$ cat src/rtl/univ_shift_reg_p_pkg.sv
// Shared encodings for the parametrised universal shift register.
// The manual operation codes and the burst FSM states live here so that the
// next-value mux, the top level and any surrounding logic agree on them.
package univ_shift_pkg;

    // Manual operation select carried on i_mode
    typedef enum logic [2:0] {
        MODE_HOLD = 3'b000,
        MODE_SHR  = 3'b001,
        MODE_SHL  = 3'b010,
        MODE_LOAD = 3'b011,
        MODE_ROR  = 3'b100,
        MODE_ROL  = 3'b101,
        MODE_ASR  = 3'b110,
        MODE_RSV  = 3'b111
    } mode_e;

    // Burst serialiser states
    typedef enum logic {
        ST_IDLE  = 1'b0,
        ST_BURST = 1'b1
    } state_e;

endpackage

$ cat src/rtl/univ_shift_reg_p_shift_next_val.sv
// Combinational next-value mux for the universal shift register.
// Given the current word, an operation code and the serial inputs it returns
// the word the register should hold after the next update. The burst path
// reuses it by forcing a logical right shift with a zero serial input.
module shift_next_val
    import univ_shift_pkg::*;
#(
    parameter int WIDTH = 8
) (
    input  logic [WIDTH-1:0] cur_q,
    input  logic [2:0]       mode,
    input  logic             sr_in,
    input  logic             sl_in,
    input  logic [WIDTH-1:0] load_d,
    output logic [WIDTH-1:0] next_q
);

    // Select the next word; hold and the reserved code both keep the current value
    always_comb begin
        next_q = cur_q;
        case (mode)
            MODE_SHR:  next_q = {sr_in, cur_q[WIDTH-1:1]};
            MODE_SHL:  next_q = {cur_q[WIDTH-2:0], sl_in};
            MODE_LOAD: next_q = load_d;
            MODE_ROR:  next_q = {cur_q[0], cur_q[WIDTH-1:1]};
            MODE_ROL:  next_q = {cur_q[WIDTH-2:0], cur_q[WIDTH-1]};
            MODE_ASR:  next_q = {cur_q[WIDTH-1], cur_q[WIDTH-1:1]};
            default:   next_q = cur_q;
        endcase
    end

endmodule

$ cat src/rtl/univ_shift_reg_p.sv
// Parametrised universal shift register with an autonomous burst serialiser.
// In IDLE the register follows the manual operation on i_mode. An i_start in
// IDLE loads i_d and then shifts it out LSB-first on o_so_r over WIDTH
// enabled cycles, with o_busy covering the burst and a one-cycle o_done after
// the last shift. i_en gates every register, so a disabled clock freezes the
// burst mid-stream and stretches a pending o_done.
module univ_shift_reg_p
    import univ_shift_pkg::*;
#(
    parameter int WIDTH = 8,
    parameter int CNT_W = $clog2(WIDTH + 1)
) (
    input  logic             i_clk,
    input  logic             i_rst_n,
    input  logic             i_en,
    input  logic [2:0]       i_mode,
    input  logic [WIDTH-1:0] i_d,
    input  logic             i_sr_in,
    input  logic             i_sl_in,
    input  logic             i_start,
    output logic [WIDTH-1:0] o_q,
    output logic             o_so_r,
    output logic             o_so_l,
    output logic             o_busy,
    output logic             o_done,
    output logic [CNT_W-1:0] o_cnt
);

    // Count value seen on the edge that performs the final burst shift
    localparam logic [CNT_W-1:0] LAST_CNT = CNT_W'(WIDTH - 1);

    state_e           state_q;
    state_e           state_d;
    logic [WIDTH-1:0] q_r;
    logic [WIDTH-1:0] q_d;
    logic [CNT_W-1:0] cnt_r;
    logic [CNT_W-1:0] cnt_d;
    logic             done_r;
    logic             done_d;

    logic [2:0]       nv_mode;
    logic             nv_sr_in;
    logic [WIDTH-1:0] shifted_q;

    // During a burst the shared mux is steered to a zero-fill right shift
    always_comb begin
        nv_mode  = i_mode;
        nv_sr_in = i_sr_in;
        if (state_q == ST_BURST) begin
            nv_mode  = MODE_SHR;
            nv_sr_in = 1'b0;
        end
    end

    shift_next_val #(
        .WIDTH (WIDTH)
    ) u_next_val (
        .cur_q  (q_r),
        .mode   (nv_mode),
        .sr_in  (nv_sr_in),
        .sl_in  (i_sl_in),
        .load_d (i_d),
        .next_q (shifted_q)
    );

    // Next-state logic for the burst FSM, register word, shift counter and done pulse
    always_comb begin
        state_d = state_q;
        q_d     = q_r;
        cnt_d   = cnt_r;
        done_d  = 1'b0;
        case (state_q)
            ST_IDLE: begin
                if (i_start) begin
                    q_d     = i_d;
                    cnt_d   = '0;
                    state_d = ST_BURST;
                end else begin
                    q_d = shifted_q;
                end
            end
            ST_BURST: begin
                q_d   = shifted_q;
                cnt_d = cnt_r + CNT_W'(1);
                if (cnt_r == LAST_CNT) begin
                    state_d = ST_IDLE;
                    done_d  = 1'b1;
                end
            end
            default: begin
                state_d = ST_IDLE;
            end
        endcase
    end

    // State register; everything holds while i_en is low
    always_ff @(posedge i_clk or negedge i_rst_n) begin
        if (!i_rst_n) begin
            state_q <= ST_IDLE;
            q_r     <= '0;
            cnt_r   <= '0;
            done_r  <= 1'b0;
        end else if (i_en) begin
            state_q <= state_d;
            q_r     <= q_d;
            cnt_r   <= cnt_d;
            done_r  <= done_d;
        end
    end

    assign o_q    = q_r;
    assign o_so_r = q_r[0];
    assign o_so_l = q_r[WIDTH-1];
    assign o_busy = (state_q == ST_BURST);
    assign o_done = done_r;
    assign o_cnt  = cnt_r;

endmodule

$ cat config.mk
export PLATFORM = ihp-sg13g2
export DESIGN_NAME = univ_shift_reg_p
export DESIGN_NICKNAME = d
export VERILOG_FILES = /design/src/rtl/univ_shift_reg_p_pkg.sv /design/src/rtl/univ_shift_reg_p_shift_next_val.sv /design/src/rtl/univ_shift_reg_p.sv
export SDC_FILE = /design/constraint.sdc
export NUM_CORES = 1
export LEC_CHECK = 0
export BUFFER_PORTS_ARGS = -buffer_cell sg13g2_buf_2
export CAP_MARGIN = 30
export CELL_PAD_IN_SITES_DETAIL_PLACEMENT = 1
export CELL_PAD_IN_SITES_GLOBAL_PLACEMENT = 1
export CORE_MARGIN = 20
export CORE_UTILIZATION = 42
export DETAILED_ROUTE_END_ITERATION = 8
export PLACE_DENSITY_LB_ADDON = 0.1
export SLEW_MARGIN = 20
export SYNTH_ARGS = -nofsm -noshare
export SYNTH_HDL_FRONTEND = slang
export SYNTH_SLANG_ARGS = --single-unit
$ cat constraint.sdc
create_clock -name i_clk -period 1.3 [get_ports i_clk]
set_input_delay 0 -clock i_clk [delete_from_list [all_inputs] [get_ports i_clk]]
set_output_delay 0 -clock i_clk [all_outputs]
set_load 0.01 [all_outputs]
==> results of run 1 <==
-- state kept, by name (all words and copies together) (netlist names) --
signal  cells
o_q         8
o_busy      1
o_cnt       4
o_done      1
-- final cells by class --
class	count	area, µm²	area share, %
Timing Repair Buffer	38	334	17.2
Clock buffer	3	27.2	1.41
Sequential cell	14	686	35.4
Multi-Input combinational cell	86	855	44.1
Inverter	6	34.5	1.78
-- layer usage --
metal	track usage (%)	share of wire [%]	up-vias
Metal3	8.10	43	15
Metal1	-	-	483
Metal4	0	1.5	0
Metal2	14.2	56	402
Metal5	0	0	-
-- worst max-delay path: cells and delay by family, from the launching register on --
family          cells  cell delay [ps]
compound gates      2              200
buf+inv             1               40
flops               1              260
simple gates        2              360
-- stage by stage --
step / power (W) / cell area (µm²) / std cells
final: 0.00161 / 1940 / 147
after CTS: 0.00162 / 1940 / 147
after detailed placement: 0.00150 / 1910 / 144
after floorplan: 0.00124 / 1670 / 113
after global placement: 0.00147 / 1910 / 144
after global routing: 0.00171 / 1940 / 147
-- cell families (layout without fill, tap and decap cells) --
kind of cell | after synthesis | in the layout
AND/OR/NAND/NOR | 56 | 56
AO/OA/AOI/OAI | 26 | 26
buffers and inverters | 13 | 47
multiplexers | 4 | 4
flip-flops | 14 | 14
-- worst max-delay path by stage --
stage / endpoint / cells after the start / slack (ps) / from
4_1_cts: o_cnt[3] / 5 / 320 / o_cnt[0]
3_5_place_dp: o_cnt[3] / 5 / 350 / o_cnt[0]
5_1_grt: o_cnt[3] / 5 / 210 / o_cnt[0]
6_report: o_cnt[3] / 5 / 320 / o_cnt[0]
3_3_place_gp: o_q[3] / 6 / 360 / i_mode[1]
2_1_floorplan: o_q[7] / 6 / 450 / o_busy
-- power breakdown --
part           internal [W]  switching (W)
combinational      0.000246       0.000273
sequential         0.000820       0.000134
clock             0.0000466      0.0000855
-- cell usage in the layout, fill, tap and decap left out, drive strengths merged --
cell    count
nand4       7
a22oi       8
a21o        1
a21oi       3
nand2b      4
nor2b       4
nor3        3
nand3b      1
nor4        1
buf        41
inv         6
mux2        4
or4         1
and2        3
a221oi      2
nand2      20
nand3       8
dfrbpq     14
nor2        4
o21ai      12
==> summary.md, run 1 <==
| Metric | Value |
|---|---|
| Run status | finished clean |
| Final Max Tran Viols | 0 |
| # Max-Cap Violations | 0 |
| Layout cell share with drive strength beyond 1 | between 20 and 30% |
| Worst skew pair latency | 180 ps |
| # Taps | 0 |
| Final hold vios | 0 |
| DR vias/cell | between 6 and 7 |
| H-tree depth | 1 |
| Hold wc startpoint | i_d[1] |
| Synth warnings | 1 |
| Simple-Gate Fraction of Synth Area | between 30 and 40% |
| Mapped Avg Cell Area | 14.7 µm² |
| Register bit total from synthesis | 14 |
| Area share of the largest cell type after synthesis | 41.2% |
| Period utilization | 75.2% |
| Lkg Pwr | 93.9 nW |
| CP arrival | 1050 ps |
| Final cell utilization of the core | 54.7% |
| Most common library cells after synthesis | 20 x nand2_1, 14 x dfrbpq_1, 12 x o21ai_1 |
| Area delta synth->final | 16.2% |
| Top-count cell post-synth | nand2_1 |
| CTS clk-pin slew, worst paths | ~80 ps |
| Initial antenna violation count | 0 |
| Highest Clock Rate | 1020 MHz |
| Max-fanout violation count | 0 |
| Routed length per instance | 26.5 µm |
| Layout Skew | 6.31 ps |
| Area leader, netlist | dfrbpq_1 |
| Worst hold path depth | 3 |
| Complex-gate fraction of the synthesized area | 15.9% |
| Crit path launch type | flop |
| Final setup vio count | 0 |
| Max clock buf depth | 2 |
| Final setup margin | roughly 320 ps |
| Required time worst endpoint | ~1400 ps |
| Via count | 900 |
| CTS tree | built |
| Synth Cell Area | 1670 µm² |
| WL Metal4 | between 50 and 60 µm |
| Critical path's slowest cell | dfrbpq_1 |
| Chip width | around 100 µm |
| R2r setup slk | 320 ps |
| WS Path Type | reg2reg |
| Worst hold path endpoint | o_q[1] |
| Reg2reg end | o_cnt[3] |
| Wire length of the first global-routing pass | 6340 µm |
| Worst-path fanout max | 7 |
| RSZ-0062 raised after global routing | false |
| Peak VDD IR | 0.00758 V |
| Final Wtd Congestion | 0.492 |
| Crit-path max cell delay | 260 ps |
| Largest net degree at the start of global routing | 9 |
| Ports | 33 |
| Port bufs | 32 |
| Post-CTS setup buffer count | 0 |
| Rel. slew slack | roughly 87% |
| Nets | 166 |
| N_diodes | 0 |
| Hold_buf cts | 0 |
| Final wirelength | a little under 4000 µm |
| Sequential share of the synthesized area | roughly 40% |
| Post-route Metal2 wirelength | 2170 µm |
| Metal3 wire length | 1670 µm |
| ANT nets after route | 0 |
| Die ar. | 10,600 µm² |
| Die Y | approximately 100 µm |
| Core ar. | 3540 µm² |
| Pre-CTS WS | 351 ps |
| First DRT Iteration DRCs | between 60 and 70 |
| Hpwl dp | 3150 µm |
| CP Capture Type | flop |
| Hold Worst Slack | between 30 and 40 ps |
| Actual slew at the worst max-slew pin | about 330 ps |
| Post-CTS Resized | 0 |
| First-pass DRT Iterations | 4 |
| CTS Root Cell | buf_2 |
| Number of fill cells in the layout | 260 |
| Post-Synthesis Cells | around 110 |
| Main synth FF type | dfrbpq_1 |
| Gr ovfl total | 0 |
| CP Cell Sequence | nand3_1 -> nor3_1 -> a21o_1 -> a22oi_1 -> inv_1 |
| Num CTS Buffers | 3 |
| DRC | 0 |
| Synth area leaders | dfrbpq_1 41%, nand2_1 8.7%, o21ai_1 6.5% |
| Reg2reg start | o_cnt[0] |
| Largest family of logic cells by synthesized area | simple AND/OR/NAND/NOR gates |
| Xor/xnor share of the synthesized area | 0% |
| Clock sinks | 14 |
| Hold Crit Class | in2reg |
| TNS Setup | 0 ps |
| Total Routing Usage GR | 5.39% |
| Syn nets | 130 |
| Rows | 15 |
| Multiplexer share of the synthesized area | 4.36% |
| Initial Util | 47.1% |
| FF-to-FF path depth | 5 |
| Power per cell area | 829 nW/µm² |
| Min Clock Period, post-route | 977 ps |
| Vias in the first global route | around 970 |
| Distinct cell type count after synthesis | 26 |
No activity file was read; power rests on OpenSTA's default activity.
==> inputs of run 2 (changes only) <==
--- a/config.mk
+++ b/config.mk
@@ -5,12 +5,13 @@
 export SDC_FILE = /design/constraint.sdc
 export NUM_CORES = 1
 export LEC_CHECK = 0
+export ABC_AREA = 1
 export BUFFER_PORTS_ARGS = -buffer_cell sg13g2_buf_2
 export CAP_MARGIN = 30
 export CELL_PAD_IN_SITES_DETAIL_PLACEMENT = 1
 export CELL_PAD_IN_SITES_GLOBAL_PLACEMENT = 1
 export CORE_MARGIN = 20
-export CORE_UTILIZATION = 42
+export CORE_UTILIZATION = 38
 export DETAILED_ROUTE_END_ITERATION = 8
 export PLACE_DENSITY_LB_ADDON = 0.1
 export SLEW_MARGIN = 20
==> constraint.sdc (replaced) <==
create_clock -name i_clk -period 0.9 [get_ports i_clk]
set_input_delay 0 -clock i_clk [delete_from_list [all_inputs] [get_ports i_clk]]
set_output_delay 0 -clock i_clk [all_outputs]
set_load 0.01 [all_outputs]
==> run 2 against run 1 <==
- the flow now finishes with violations (setup timing)
- hold slack worse by 23 ps
- design area up 14%
- die area up 9.8%
- worst setup slack worse by 400 ps
- synthesized cell count up 30%
- sequential share of layout area down 4.4 points
- cell count up 34%
- critical path type unchanged
- largest cell class unchanged
- highest routed layer unchanged
==> summary.md, run 2 <==
| Metric | Value |
|---|---|
| Run status | complete, but fails checks (was finished clean) |
| Failing checks | setup timing |
| Final Wtd Congestion | 0.498 (was 0.492) |
| Via count | 1,048 (was 900) |
| Power per cell area | 915 nW/µm² (was 829 nW/µm²) |
| N_diodes | 0 (unchanged) |
| ANT nets after route | 0 (unchanged) |
| Synth Cell Area | 1750 µm² (was 1670 µm²) |
| Commonest cells after routing, fill and taps aside | 65 x nand2_1, 40 x buf_2, 13 x buf_1, 13 x dfrbpq_1, 12 x inv_1 (was 35 x buf_2, 20 x nand2_1, 14 x dfrbpq_1) |
| Layout Cells excl Fill | 197 (was 147) |
| R2r setup slk | -80 ps (was 320 ps) |
| Crit path launch type | flop (unchanged) |
| Max FFs per register | 8 (unchanged) |
| Peak VDD IR | 0.0121 V (was 0.00758 V) |
| Hold Crit Class | in2reg (unchanged) |
| Gr ovfl total | 0 (unchanged) |
| Initial antenna violation count | 0 (unchanged) |
| Clock sinks | 14 (unchanged) |
| TNS Setup | -427 ps (was 0 ps) |
| Highest Clock Rate | 1020 MHz (about the same) |
| Final Max Tran Viols | 0 (unchanged) |
| Top-count cell post-synth | nand2_1 (unchanged) |
| Chip width | 108 µm (was 103 µm) |
| Lkg Pwr | 121 nW (was 93.9 nW) |
| Nets | 215 (was 166) |
| Wire length of the first global-routing pass | 6850 µm (was 6340 µm) |
| Max clock buf depth | 2 (unchanged) |
| Final setup margin | -79.2 ps (was 323 ps) |
| Fin area | 2210 µm² (was 1940 µm²) |
| CP Capture Type | flop (unchanged) |
| Placed Instances | 188 (was 144) |
| Distinct cell type count after synthesis | 17 (was 26) |
| Sequential share of the synthesized area | 39.2% (was 41.2%) |
| Final hold vios | 0 (unchanged) |
| CP arrival | 1060 ps (was 1050 ps) |
| Die Y | 108 µm (was 103 µm) |
| Capture point of the worst path | o_q[7] (was o_cnt[3]) |
| Reg2reg start | o_busy (was o_cnt[0]) |
| Synth warnings | 1 (unchanged) |
| Required time worst endpoint | 980 ps (was 1370 ps) |
| Reg2reg end | o_q[7] (was o_cnt[3]) |
| DR vias/cell | 5.32 (was 6.12) |
| DRC | 0 (unchanged) |
| Register bit total from synthesis | 14 (unchanged) |
| Critical path's slowest cell | dfrbpq_2 (was dfrbpq_1) |
| Worst skew pair latency | 180 ps (about the same) |
| Synth area leaders | dfrbpq_1 39%, nand2_1 27%, nand3_1 5.7% (was dfrbpq_1 41%, nand2_1 8.7%, o21ai_1 6.5%) |
| Total Routing Usage GR | 5.50% (was 5.39%) |
| # Max-Cap Violations | 0 (unchanged) |
| FF-to-FF path depth | 9 (was 5) |
| Final setup vio count | 8 (was 0) |
| CP Depth | 9 (was 5) |
| Mapped Avg Cell Area | 11.9 µm² (was 14.7 µm²) |
| WS Path Type | reg2reg (unchanged) |
| Port bufs | 32 (unchanged) |
| Routed length per instance | 22.7 µm (was 26.5 µm) |
| Worst-path fanout max | 7 (unchanged) |
| Die ar. | 11,600 µm² (was 10,600 µm²) |
| H-tree depth | 1 (unchanged) |
| Dpl cell area | 2100 µm² (was 1910 µm²) |
| Final cell utilization of the core | 50.9% (was 54.7%) |
| Crit-path leading delay family | simple AND/OR/NAND/NOR gates (unchanged) |
| Crit-path most repeated cell | nand2_1 |
| CP Cell Sequence | buf_4 -> nor2_2 -> nand2_2 -> nand2_2 -> buf_1 -> a21oi_2 -> nand2_1 -> nand2_1 -> nand2_1 (was nand3_1 -> nor3_1 -> a21o_1 -> a22oi_1 -> inv_1) |
| Core ar. | 4350 µm² (was 3540 µm²) |
| Max-fanout violation count | 0 (unchanged) |
| Vias in the first global route | 1,110 (was 968) |
| Syn nets | 164 (was 130) |
| Ports | 33 (unchanged) |
| Number of fill cells in the layout | 350 (was 260) |
| Actual slew at the worst max-slew pin | 147 ps (was 330 ps) |
| Layout cell share with drive strength beyond 1 | 31.5% (was 27.9%) |
| Num CTS Buffers | 3 (unchanged) |
| Area delta synth->final | 26.4% (was 16.2%) |
| Rel. slew slack | 94.2% (was 86.8%) |
| Hold Worst Slack | 13.1 ps (was 36.1 ps) |
| # Taps | 0 (unchanged) |
| Rows | 17 (was 15) |
| Most common library cells after synthesis | 66 x nand2_1, 14 x dfrbpq_1, 12 x inv_1 (was 20 x nand2_1, 14 x dfrbpq_1, 12 x o21ai_1) |
| Hold wc startpoint | i_en (was i_d[1]) |
| Initial Util | 40.3% (was 47.1%) |
| Area share of the largest cell type after synthesis | 39.2% (was 41.2%) |
| Worst path bufs/invs | 2 (was 1) |
| CTS clk-pin slew, worst paths | 80 ps (about the same) |
| Crit-path max cell delay | 250 ps (was 260 ps) |
| CTS Root Cell | buf_2 (unchanged) |
| Period utilization | 109% (was 75.2%) |
| Layout Skew | 4.48 ps (was 6.31 ps) |
| First DRT Iteration DRCs | 33 (was 69) |
| Main synth FF type | dfrbpq_1 (unchanged) |
| Largest net degree at the start of global routing | 9 (unchanged) |
| Most common cell after layout, fill and taps aside | nand2_1 (was buf_2) |
| RSZ-0062 raised after global routing | true (was false) |
| Area leader, netlist | dfrbpq_1 (unchanged) |
| Final wirelength | 4470 µm (was 3900 µm) |
| CP startpoint | o_busy (was o_cnt[0]) |
| CTS tree | built (unchanged) |
| Hpwl dp | 3520 µm (was 3150 µm) |
| First-pass DRT Iterations | 4 (unchanged) |
| Post-Synthesis Cells | 147 (was 113) |
| Min Clock Period, post-route | 979 ps (was 977 ps) |
| Hold_buf cts | 0 (unchanged) |
==> run 2: worst min path at each step <==
stage          endpoint  cells after the start
4_1_cts          o_q[0]                      3
2_1_floorplan  o_cnt[0]                      0
6_report         o_q[0]                      3
3_3_place_gp     o_q[0]                      3
5_1_grt          o_q[1]                      3
3_5_place_dp     o_q[0]                      3
==> run 2: what timing repair did <==
action / CTS / global route
gates cloned: 0 / 0
gates resized for setup: 6 / 3
endpoints found under the setup margin: 11 / 13
setup buffers: 2 / 3
pin swaps: 2 / 11
==> run 2: final cells by class <==
cell class | count | area [µm²] | area share (%)
flip-flops and latches | 14 | 688 | 31.1
repair buffers | 50 | 437 | 19.8
clock buffers | 4 | 34.5 | 1.56
multi-input cells | 113 | 956 | 43.2
inverters | 16 | 98.0 | 4.43
==> run 2: stage by stage <==
step                setup slack [ps]  total power (W)
floorplan                       7.02          0.00151
global route                    -166          0.00215
global placement               -9.97          0.00179
finish                         -79.2          0.00202
CTS                            -46.8          0.00203
detailed placement             -52.8          0.00182
==> run 2: cell families (layout without fill, tap and decap cells) <==
kind of cell           after synthesis  count (layout)  synth area share, %
buffers and inverters               20              70                 8.19
flip-flops                          14              14                 39.2
AND/OR/NAND/NOR                     98              98                 44.9
AO/OA/AOI/OAI                       15              15                 7.77
==> run 2: routing by layer <==
layer,GRT usage (%),part of all wire (%),vias up,wire [µm]
Metal2,14.6,53,469,2370
Metal4,0,3.2,0,144
Metal3,8.23,44,13,1950
Metal5,0,0,-,0
Metal1,-,-,566,-
==> run 2: where the power goes <==
group,total (W),switching [W],internal [W]
logic,0.000635,0.000355,0.000280
registers,0.00118,0.000104,0.00107
clock network,0.000212,0.000132,0.0000797
==> run 2: worst min-delay path: stages <==
cell	delay (ps)
buf_2	90
nand2_1	50
nand2_1	40
==> inputs of run 3 (changes only) <==
--- a/config.mk
+++ b/config.mk
@@ -10,7 +10,6 @@
 export CAP_MARGIN = 30
 export CELL_PAD_IN_SITES_DETAIL_PLACEMENT = 1
 export CELL_PAD_IN_SITES_GLOBAL_PLACEMENT = 1
-export CORE_MARGIN = 20
 export CORE_UTILIZATION = 38
 export DETAILED_ROUTE_END_ITERATION = 8
 export PLACE_DENSITY_LB_ADDON = 0.1
==> run 3 against run 2 <==
- the run still ends with setup timing unresolved
- register-to-register slack barely moved
- hold slack got worse by 6.3 ps
- global-route usage rose by 0.37 points
- cell count did not move
- first-iteration DRC count rose by 85%
- combinational power rose by 8.0%
- die area fell by 9.1%
- non-clock buffer count did not move
- sequential cell count did not move
- clock power rose by 6%
- utilization rose by 2.8 points
- critical endpoint unchanged
- largest cell class unchanged
==> summary.md, run 3 (synthesis results as in run 2) <==
| Metric | Value |
|---|---|
| Run status | complete, but fails checks (unchanged) |
| Failing checks | setup timing (unchanged) |
| Via count | 1,060 (was 1,048) |
| Actual slew at the worst max-slew pin | 203 ps (was 147 ps) |
| CTS Root Cell | buf_2 (unchanged) |
| Highest Clock Rate | 1010 MHz (was 1020 MHz) |
| CTS clk-pin slew, worst paths | 90 ps (was 80 ps) |
| Rows | 17 (unchanged) |
| First-pass DRT Iterations | 4 (unchanged) |
| Port bufs | 32 (unchanged) |
| Crit-path max cell delay | 250 ps (about the same) |
| Worst path bufs/invs | 1 (was 2) |
| Max-fanout violation count | 0 (unchanged) |
| RSZ-0062 raised after global routing | true (unchanged) |
| FF-to-FF path depth | 8 (was 9) |
| Fin area | 2320 µm² (was 2210 µm²) |
| Min Clock Period, post-route | 994 ps (was 979 ps) |
| Worst-path fanout max | 8 (was 7) |
| Dpl cell area | 2090 µm² (was 2100 µm²) |
| Final cell utilization of the core | 53.7% (was 50.9%) |
| Total Routing Usage GR | 5.87% (was 5.50%) |
| Wire length of the first global-routing pass | 6850 µm (about the same) |
| R2r setup slk | -90 ps (was -80 ps) |
| Lkg Pwr | 116 nW (was 121 nW) |
| CP Capture Type | flop (unchanged) |
| Capture point of the worst path | o_q[7] (unchanged) |
| CTS tree | built (unchanged) |
| Ports | 33 (unchanged) |
| Worst skew pair latency | 190 ps (was 180 ps) |
| WS Path Type | reg2reg (unchanged) |
| Num CTS Buffers | 3 (unchanged) |
| Critical path's slowest cell | dfrbpq_2 (unchanged) |
| Tot Pwr | 0.00209 W (was 0.00202 W) |
| # Taps | 0 (unchanged) |
| Nets | 215 (unchanged) |
| Final setup margin | -93.8 ps (was -79.2 ps) |
| Crit-path leading delay family | simple AND/OR/NAND/NOR gates (unchanged) |
| CP Cell Sequence | nor2_2 -> nand3_1 -> nand2_2 -> buf_1 -> a21oi_2 -> nand2_2 -> nand2_1 -> nand2_1 (was buf_4 -> nor2_2 -> nand2_2 -> nand2_2 -> buf_1 -> a21oi_2 -> nand2_1 -> nand2_1 -> nand2_1) |
| DRC | 0 (unchanged) |
| Gr ovfl total | 0 (unchanged) |
| CP arrival | 1070 ps (was 1060 ps) |
| Core ar. | 4320 µm² (was 4350 µm²) |
| N_diodes | 0 (unchanged) |
| Initial antenna violation count | 0 (unchanged) |
| Pre-CTS WS | -83.6 ps (was -52.8 ps) |
| Final setup vio count | 8 (unchanged) |
| Most common cell after layout, fill and taps aside | buf_2 (was nand2_1) |
| Final wirelength | 4440 µm (was 4470 µm) |
| Final Max Tran Viols | 0 (unchanged) |
| Vias in the first global route | 1,113 (was 1,110) |
| Max clock buf depth | 2 (unchanged) |
| Clock sinks | 14 (unchanged) |
| Chip width | 103 µm (was 108 µm) |
| Die ar. | 10,600 µm² (was 11,600 µm²) |
| CP startpoint | o_busy (unchanged) |
| First DRT Iteration DRCs | 61 (was 33) |
| Rel. slew slack | 91.9% (was 94.2%) |
| Reg2reg start | o_busy (unchanged) |
| Die Y | 103 µm (was 108 µm) |
| DR vias/cell | 5.38 (was 5.32) |
| Peak VDD IR | 0.00578 V (was 0.0121 V) |
| Period utilization | 110% (was 109%) |
| Hpwl dp | 3390 µm (was 3520 µm) |
| Layout cell share with drive strength beyond 1 | 45.7% (was 31.5%) |
| # Max-Cap Violations | 0 (unchanged) |
| Hold Worst Slack | 6.85 ps (was 13.1 ps) |
| ANT nets after route | 0 (unchanged) |
| Initial Util | 40.5% (was 40.3%) |
| Area delta synth->final | 32.3% (was 26.4%) |
| Max FFs per register | 8 (unchanged) |
| Reg2reg end | o_q[7] (unchanged) |
| Required time worst endpoint | 980 ps (about the same) |
| Commonest cells after routing, fill and taps aside | 38 x buf_2, 36 x nand2_2, 34 x nand2_1 (was 65 x nand2_1, 40 x buf_2, 13 x buf_1, 13 x dfrbpq_1, 12 x inv_1) |
| CP Depth | 8 (was 9) |
| Final hold vios | 0 (unchanged) |
| Layout Skew | 2.12 ps (was 4.48 ps) |
| Hold Crit Class | in2reg (unchanged) |
| H-tree depth | 1 (unchanged) |
| Crit path launch type | flop (unchanged) |
| Final Wtd Congestion | 0.492 (was 0.498) |
| Largest net degree at the start of global routing | 9 (unchanged) |
| Power per cell area | 904 nW/µm² (was 915 nW/µm²) |
| Routed length per instance | 22.5 µm (was 22.7 µm) |
-- run 3: changes by cell type in the layout (fill, tap and decap cells not counted) --
cell / before / now
nand2_2: 5 / 36
buf_1: 13 / 15
buf_2: 40 / 38
nand2_1: 65 / 34
a21oi_1: 6 / 7
a21oi_2: 3 / 2
-- run 3: timing repair --
item | in CTS | in global routing
endpoints found under the setup margin | 11 | 13
pin swaps | 4 | 6
setup buffers | 5 | 1
gates resized for setup | 8 | 31
hold buffers | 0 | 0
-- run 3: power breakdown --
group	internal (W)	switching, W
registers	0.00107	0.000113
logic	0.000306	0.000380
clock network	0.0000800	0.000144
-- run 3: layer usage --
metal	wire length, µm	vias up	track usage, %
Metal1	-	569	-
Metal2	2400	482	14.9
Metal3	2010	9	9.28
Metal4	30	0	0
Metal5	0	-	0
-- run 3: worst min-delay path: stages --
cell and delay, ps:
buf_2 90, nand2_1 50, nand2_1 40
-- run 3: how the worst min path moves through the flow --
| stage | start | end | slack, ps | cells past startpoint |
|---|---|---|---|---|
| CTS | i_en | o_q[1] | 6 | 3 |
| floorplan | i_rst_n | o_cnt[0] | 100 | 0 |
| global placement | i_en | o_q[0] | 210 | 3 |
| finish | i_en | o_q[1] | 7 | 3 |
| detailed placement | i_en | o_q[1] | 220 | 3 |
| global route | i_en | o_q[1] | 6 | 3 |
-- run 3: cell type report --
cell class                 count  area [µm²]
fill                         333        2000
inverter                      16        98.0
timing repair buffer          50         434
multi-input combinational    113        1060
sequential                    14         688
clock buffer                   4        34.5
-- run 3: through the flow --
| step | std cells | TNS [ps] |
|---|---|---|
| 6_report | 197 | -618 |
| 5_1_grt | 197 | -1230 |
| 4_1_cts | 196 | -264 |
| 3_5_place_dp | 187 | -478 |
| 3_3_place_gp | 187 | -166 |
| 2_1_floorplan | 147 | 0 |
